### src/rtl/complete_broadcast.sv
// Completion/broadcast stage: buffers FU results in per-FU FIFOs and arbitrates
// them round-robin onto NUM_CDB registered common-data-bus slots.
module complete_broadcast #(
  parameter int unsigned WORD_SIZE  = 32,
  parameter int unsigned NUM_P_REGS = 64,
  parameter int unsigned NUM_ROB    = 16,
  parameter int unsigned NUM_FUS    = 3,
  parameter int unsigned NUM_CDB    = 2,
  parameter int unsigned FIFO_DEPTH = 2,
  localparam int unsigned TW = $clog2(NUM_P_REGS),
  localparam int unsigned RW = $clog2(NUM_ROB)
) (
  input  logic                         clk_i,
  input  logic                         rst_i,
  input  logic                         flush_i,
  input  logic [NUM_FUS-1:0]           fu_valid_i,
  output logic [NUM_FUS-1:0]           fu_ready_o,
  input  logic [NUM_FUS*TW-1:0]        fu_dest_i,
  input  logic [NUM_FUS*WORD_SIZE-1:0] fu_result_i,
  input  logic [NUM_FUS*RW-1:0]        fu_rob_i,
  input  logic [NUM_FUS-1:0]           fu_regwrite_i,
  output logic [NUM_CDB-1:0]           cdb_valid_o,
  output logic [NUM_CDB*TW-1:0]        cdb_tag_o,
  output logic [NUM_CDB*WORD_SIZE-1:0] cdb_data_o,
  output logic [NUM_CDB*RW-1:0]        cdb_rob_o,
  output logic [NUM_CDB-1:0]           cdb_regwrite_o
);

  localparam int unsigned EW = TW + WORD_SIZE + RW + 1;
  localparam int unsigned PW = $clog2(FIFO_DEPTH) + 1;
  localparam int unsigned AW = (FIFO_DEPTH > 1) ? $clog2(FIFO_DEPTH) : 1;
  localparam int unsigned FW = (NUM_FUS > 1) ? $clog2(NUM_FUS) : 1;

  // Entry layout: {regwrite, rob, result, dest}
  localparam int unsigned RES_LSB = TW;
  localparam int unsigned ROB_LSB = TW + WORD_SIZE;
  localparam int unsigned RWB_POS = EW - 1;

  logic [EW-1:0] mem [NUM_FUS][FIFO_DEPTH];
  logic [PW-1:0] wr_ptr [NUM_FUS];
  logic [PW-1:0] rd_ptr [NUM_FUS];
  logic [FW-1:0] rr_ptr;

  logic [NUM_FUS-1:0] empty;
  logic [NUM_FUS-1:0] full;
  logic [NUM_FUS-1:0] push;
  logic [NUM_FUS-1:0] grant;
  logic [AW-1:0]      wr_idx [NUM_FUS];
  logic [AW-1:0]      rd_idx [NUM_FUS];
  logic [EW-1:0]      head   [NUM_FUS];
  logic [EW-1:0]      in_entry [NUM_FUS];

  logic [NUM_CDB-1:0] slot_valid;
  logic [FW-1:0]      slot_fu    [NUM_CDB];
  logic [EW-1:0]      slot_entry [NUM_CDB];
  logic [FW-1:0]      last_fu;
  logic               any_win;
  logic [FW-1:0]      rr_next;

  // FIFO status; full when pointers match except for the wrap bit
  always_comb begin
    for (int unsigned k = 0; k < NUM_FUS; k++) begin
      empty[k]    = (wr_ptr[k] == rd_ptr[k]);
      full[k]     = ((wr_ptr[k] ^ rd_ptr[k]) == PW'(FIFO_DEPTH));
      wr_idx[k]   = AW'(wr_ptr[k] % PW'(FIFO_DEPTH));
      rd_idx[k]   = AW'(rd_ptr[k] % PW'(FIFO_DEPTH));
      head[k]     = mem[k][rd_idx[k]];
      fu_ready_o[k] = ~rst_i & ~full[k];
      push[k]     = fu_valid_i[k] & ~full[k];
      in_entry[k] = {fu_regwrite_i[k], fu_rob_i[k*RW +: RW],
                     fu_result_i[k*WORD_SIZE +: WORD_SIZE], fu_dest_i[k*TW +: TW]};
    end
  end

  // Round-robin scan from rr_ptr; the first NUM_CDB non-empty FIFOs win slots in order
  always_comb begin
    int unsigned cand;
    int unsigned nwin;
    grant      = '0;
    slot_valid = '0;
    last_fu    = '0;
    any_win    = 1'b0;
    nwin       = 0;
    cand       = 0;
    for (int unsigned j = 0; j < NUM_CDB; j++) begin
      slot_fu[j] = '0;
    end
    for (int unsigned i = 0; i < NUM_FUS; i++) begin
      cand = 32'(rr_ptr) + i;
      if (cand >= NUM_FUS) begin
        cand = cand - NUM_FUS;
      end
      if (!empty[cand] && (nwin < NUM_CDB)) begin
        grant[cand]      = 1'b1;
        slot_valid[nwin] = 1'b1;
        slot_fu[nwin]    = FW'(cand);
        last_fu          = FW'(cand);
        any_win          = 1'b1;
        nwin             = nwin + 1;
      end
    end
    for (int unsigned j = 0; j < NUM_CDB; j++) begin
      slot_entry[j] = head[slot_fu[j]];
    end
    rr_next = (last_fu == FW'(NUM_FUS - 1)) ? '0 : last_fu + FW'(1);
  end

  // FIFO pointers; flush empties every FIFO and drops same-cycle pushes
  always_ff @(posedge clk_i or posedge rst_i) begin
    if (rst_i) begin
      for (int unsigned k = 0; k < NUM_FUS; k++) begin
        wr_ptr[k] <= '0;
        rd_ptr[k] <= '0;
      end
    end else if (flush_i) begin
      for (int unsigned k = 0; k < NUM_FUS; k++) begin
        wr_ptr[k] <= '0;
        rd_ptr[k] <= '0;
      end
    end else begin
      for (int unsigned k = 0; k < NUM_FUS; k++) begin
        if (push[k]) begin
          wr_ptr[k] <= wr_ptr[k] + PW'(1);
        end
        if (grant[k]) begin
          rd_ptr[k] <= rd_ptr[k] + PW'(1);
        end
      end
    end
  end

  // Result storage needs no reset; validity is tracked by the pointers
  always_ff @(posedge clk_i) begin
    for (int unsigned k = 0; k < NUM_FUS; k++) begin
      if (push[k] && !flush_i) begin
        mem[k][wr_idx[k]] <= in_entry[k];
      end
    end
  end

  // CDB output registers; idle slots keep their last payload
  always_ff @(posedge clk_i or posedge rst_i) begin
    if (rst_i) begin
      cdb_valid_o    <= '0;
      cdb_tag_o      <= '0;
      cdb_data_o     <= '0;
      cdb_rob_o      <= '0;
      cdb_regwrite_o <= '0;
      rr_ptr         <= '0;
    end else if (flush_i) begin
      cdb_valid_o <= '0;
    end else begin
      for (int unsigned j = 0; j < NUM_CDB; j++) begin
        cdb_valid_o[j] <= slot_valid[j];
        if (slot_valid[j]) begin
          cdb_tag_o[j*TW +: TW]               <= slot_entry[j][TW-1:0];
          cdb_data_o[j*WORD_SIZE +: WORD_SIZE] <= slot_entry[j][RES_LSB +: WORD_SIZE];
          cdb_rob_o[j*RW +: RW]               <= slot_entry[j][ROB_LSB +: RW];
          cdb_regwrite_o[j]                   <= slot_entry[j][RWB_POS];
        end
      end
      if (any_win) begin
        rr_ptr <= rr_next;
      end
    end
  end

endmodule
### config.mk
export PLATFORM = asap7
export DESIGN_NAME = complete_broadcast
export DESIGN_NICKNAME = d
export VERILOG_FILES = /design/src/rtl/complete_broadcast.sv
export SDC_FILE = /design/constraint.sdc
export NUM_CORES = 1
export LEC_CHECK = 0
export ABC_AREA = 1
export BUFFER_PORTS_ARGS = -buffer_cell BUFx2_ASAP7_75t_R
export CORE_MARGIN = 1
export CORE_UTILIZATION = 35
export CORNER = BC
export CTS_BUF_LIST = BUFx2_ASAP7_75t_R
export CTS_CLUSTER_DIAMETER = 8
export DETAILED_ROUTE_END_ITERATION = 8
export PLACE_DENSITY = 0.58
export SLEW_MARGIN = 25
export SYNTH_ARGS = -nofsm -noshare
export SYNTH_HDL_FRONTEND = slang
export SYNTH_SLANG_ARGS = --single-unit
### constraint.sdc
# times in ps, capacitances in fF
create_clock -name clk_i -period 357 [get_ports clk_i]
set_clock_uncertainty 5 [all_clocks]
set_input_delay 35.7 -clock clk_i [delete_from_list [all_inputs] [get_ports clk_i]]
set_output_delay 35.7 -clock clk_i [all_outputs]
set_load 1 [all_outputs]
==> results summary <==
The run finished with clean final reports. The endpoint of the worst register-to-register path is cdb_data_o[36]. At the pin with the least slew margin, the transition time is 182.6 ps. For this run, the total global-route usage over all layers was measured as 0.09822. The top achievable clock speed came out at 3056 MHz.

The weighted congestion at the end of routability-driven global placement came out at approximately 0.57. The pre-antenna-repair detailed-routing pass consisted of 4 iterations. The quantity of hold-fixing buffers added after cts came out at around 540. The horizontal extent of the die is slightly below 30 um. The post-placement setup slack is about 40 ps. The synthesized area per cell is 0.1275 sq um. The share of layout cells above drive strength 1 is 0.4241.

The share of synthesized area in the top cell type comes to 0.2810. At the end of the flow the core is filled with cells to 0.4570. The total area inside the core boundary comes to roughly 760 sq um.

The commonest cells after synthesis are 359 x NOR2x1_ASAP7_75t_R, 349 x AO21x1_ASAP7_75t_R, 258 x DFFHQNx1_ASAP7_75t_R. Port buffering added 225 buffers. The count of clock tree sinks came out at 360. The maximum number of pins on one net before global-route repair came out at 90. In this run the core area contains 102 standard-cell rows. The area of the mapped netlist came out at approximately 270 sq um. The minimum setup slack among reg-to-reg paths came out at between 20 and 30 ps. The share of the clock period used by the worst path after layout is 0.9167. The via count of the routed design came out at roughly 21000. The final count of pins violating max slew came out at 0. The via count of the first global-routing pass is about 20000.

Summed over all instances, the cell type with the most area after synthesis is DFFHQNx1_ASAP7_75t_R. Measured against its own limit, the worst slew margin works out to 0.4295. During synthesis, Yosys emitted a total of 2 warnings. The count of unique library cells instantiated by Yosys is 31. The tree is rooted in a BUFx2_ASAP7_75t_R.

The layout net count came out at 3196. The layout overhead on the synthesized area is 29.73%. The depth of the CTS H-tree came out at 3.

By area the synthesized netlist is led by DFFHQNx1_ASAP7_75t_R 28%, DFFASRHQNx1_ASAP7_75t_R 14%, NOR2x1_ASAP7_75t_R 12%, AO21x1_ASAP7_75t_R 11%, AOI21x1_ASAP7_75t_R 9.8%. The startpoint identified for the worst register-to-register timing path is rr_ptr[0]. The kind of critical path is reg -> reg. The number of antenna diodes in the final layout is 0. The smallest hold slack is roughly 13 ps. The residual overflow from global routing is 0. For the worst-skew pair, the clock arrives at the later sink with an insertion delay of a little under 80 ps.

In this run the vertical extent of the chip is 29.66 um. For this run, the leading register cell type out of synthesis is DFFHQNx1_ASAP7_75t_R. The first-pass GRT wire length is 10880 um. The TritonCTS clock tree is done.

The sequential fraction of the synthesis area is 0.4255. The CTS clock-pin slew for the worst setup and hold paths is 19 ps. The worst setup path is captured at a flip-flop. The share of flip-flops with an asynchronous set or reset is 0.2833. The die area came out at a little under 900 sq um. Setup repair after global routing left no endpoint under its margin. The number of buffers inserted by post-CTS setup repair is 0. The post-cts sizing count came out at 0. The largest fanout on the critical path is 14. The slack of the critical path is ~30 ps.

The maximum buffer depth of the clock tree came out at 3. The data arrival time at the worst-slack endpoint is roughly 380 ps. The hold violation total from the final report came out at 0. The post-DP HPWL came out at 5119 um. The sum of routed wire length over all layers is just over 7000 um.

Setup total negative slack on the finished layout was measured at 0 ps. Max-cap violations in this run came to 0. The number of remaining DRC errors is 0.

The required arrival time at the worst endpoint came out at approximately 410 ps. The worst path needs approximately 330 ps of the cycle, external delays included. The number of instances in the synthesized netlist came out at around 2100.

In this run, the number of DRC markers left after iteration 0 of detailed routing was approximately 350. The via count normalized by instance count is 6.390. The path category of the worst min-delay check is in -> async. The I/O pin count came out at ~230. The register bit count reported by yosys came out at between 300 and 400. The worst setup path is launched from a flip-flop. The final setup violation count came out at 0. The number of clock buffers inserted by TritonCTS came out at 68.

NOR2x1_ASAP7_75t_R is the most common cell in the netlist. The starting utilization of the core area is 0.3523. The number of cells traversed by the worst register-to-register path came out at 12. The average wire per cell in the routed design came out at approximately 2.2 um. Once detail routing completed, the nets flagged for antenna violations numbered 0.
## registers in the layout, summed over array words and instances (netlist names)
signal          flops
cdb_regwrite_o      2
rr_ptr              2
cdb_valid_o         2
cdb_tag_o          12
rd_ptr              6
mem               258
wr_ptr              6
cdb_rob_o           8
cdb_data_o         64
## cells by family after synthesis
family,after synthesis,synth area share
AOI/OAI and AO/OA,732,0.2756
xor gates and xnor gates,8,0.004902
buffers and inverters,347,0.07679
DFF,360,0.4255
other,1,0.0001634
and+or+nand+nor,651,0.2170
## final cells by class
type / count / area, sq um
clock inverter: 12 / 0.6415
tap: 256 / 7.465
multi-input combinational: 1391 / 133.8
fill: 4074 / 412.7
inverter: 201 / 8.923
tie: 102 / 4.461
sequential: 360 / 113.9
timing repair buffer: 937 / 70.48
clock buffer: 105 / 7.655
## critical path: stages, from the launching register on
cell and delay [ps]:
DFFASRHQNx1_ASAP7_75t_R 57, INVx2_ASAP7_75t_R 15, NOR2x2_ASAP7_75t_R 24, NOR2x2_ASAP7_75t_R 22, NAND2x2_ASAP7_75t_R 13, NAND3x2_ASAP7_75t_R 21
AOI21x1_ASAP7_75t_R 31, NAND2x2_ASAP7_75t_R 20, OAI22x1_ASAP7_75t_R 21, INVx5_ASAP7_75t_R 22, BUFx6f_ASAP7_75t_R 24, OAI21x1_ASAP7_75t_R 14
AOI21x1_ASAP7_75t_R 10
## layer usage
layer | part of all wire | track usage | routed length [um]
M7 | 0 | 0 | 0
M6 | 0.00014 | 0 | 1
M5 | 0.031 | 0.02354 | 228
M4 | 0.077 | 0.02747 | 560
M3 | 0.50 | 0.2033 | 3624
M2 | 0.39 | 0.2235 | 2860
## stage by stage
stage / area [sq um] / instances
after global routing: 347.3 / 3364
final: 347.3 / 3364
after detailed placement: 290.7 / 2584
after floorplan: 272.1 / 2200
after CTS: 338.5 / 3243
after global placement: 290.7 / 2584
## how the worst max path moves through the flow
| stage | end | cells after the start | slack (ps) | startpoint |
|---|---|---|---|---|
| final | cdb_data_o[36] | 12 | 30 | rr_ptr[0] |
| after global routing | cdb_data_o[54] | 12 | 22 | rr_ptr[0] |
| after CTS | cdb_data_o[36] | 12 | 34 | rr_ptr[0] |
| after detailed placement | cdb_data_o[54] | 12 | 39 | rr_ptr[0] |
| after global placement | cdb_data_o[44] | 12 | 48 | rr_ptr[0] |
| after floorplan | fu_ready_o[0] | 2 | 16 | rst_i |
## placed cells by master, fill, tap and decap left out
master                   Yosys  layout
AND2x2_ASAP7_75t_R         132     132
AND3x1_ASAP7_75t_R           4       1
AND3x2_ASAP7_75t_R           0       3
AO21x1_ASAP7_75t_R         349     349
AOI21x1_ASAP7_75t_R        224     224
BUFx2_ASAP7_75t_R          130     993
BUFx3_ASAP7_75t_R           10      24
BUFx6f_ASAP7_75t_R           1      25
DFFASRHQNx1_ASAP7_75t_R    102     102
DFFHQNx1_ASAP7_75t_R       258     258
INVx1_ASAP7_75t_R          197     200
INVx2_ASAP7_75t_R            3      11
INVx3_ASAP7_75t_R            0       1
INVx5_ASAP7_75t_R            1       1
NAND2x1_ASAP7_75t_R        136     135
NAND2x2_ASAP7_75t_R          7       8
NAND3x1_ASAP7_75t_R          4       2
NAND3x2_ASAP7_75t_R          1       3
NOR2x1_ASAP7_75t_R         359     356
NOR2x2_ASAP7_75t_R           3       6
OA21x2_ASAP7_75t_R         103     103
OAI21x1_ASAP7_75t_R         53      53
OAI22x1_ASAP7_75t_R          3       3
OR2x2_ASAP7_75t_R            1       1
OR3x1_ASAP7_75t_R            1       1
OR4x2_ASAP7_75t_R            0       1
OR5x1_ASAP7_75t_R            2       2
TIEHIx1_ASAP7_75t_R          1     102
XNOR2x1_ASAP7_75t_R          2       2
XNOR2x2_ASAP7_75t_R          5       5
XOR2x2_ASAP7_75t_R           1       1
Power is not shown: default switching activity piles up to over one toggle a cycle in this logic, so the estimate is an artifact.
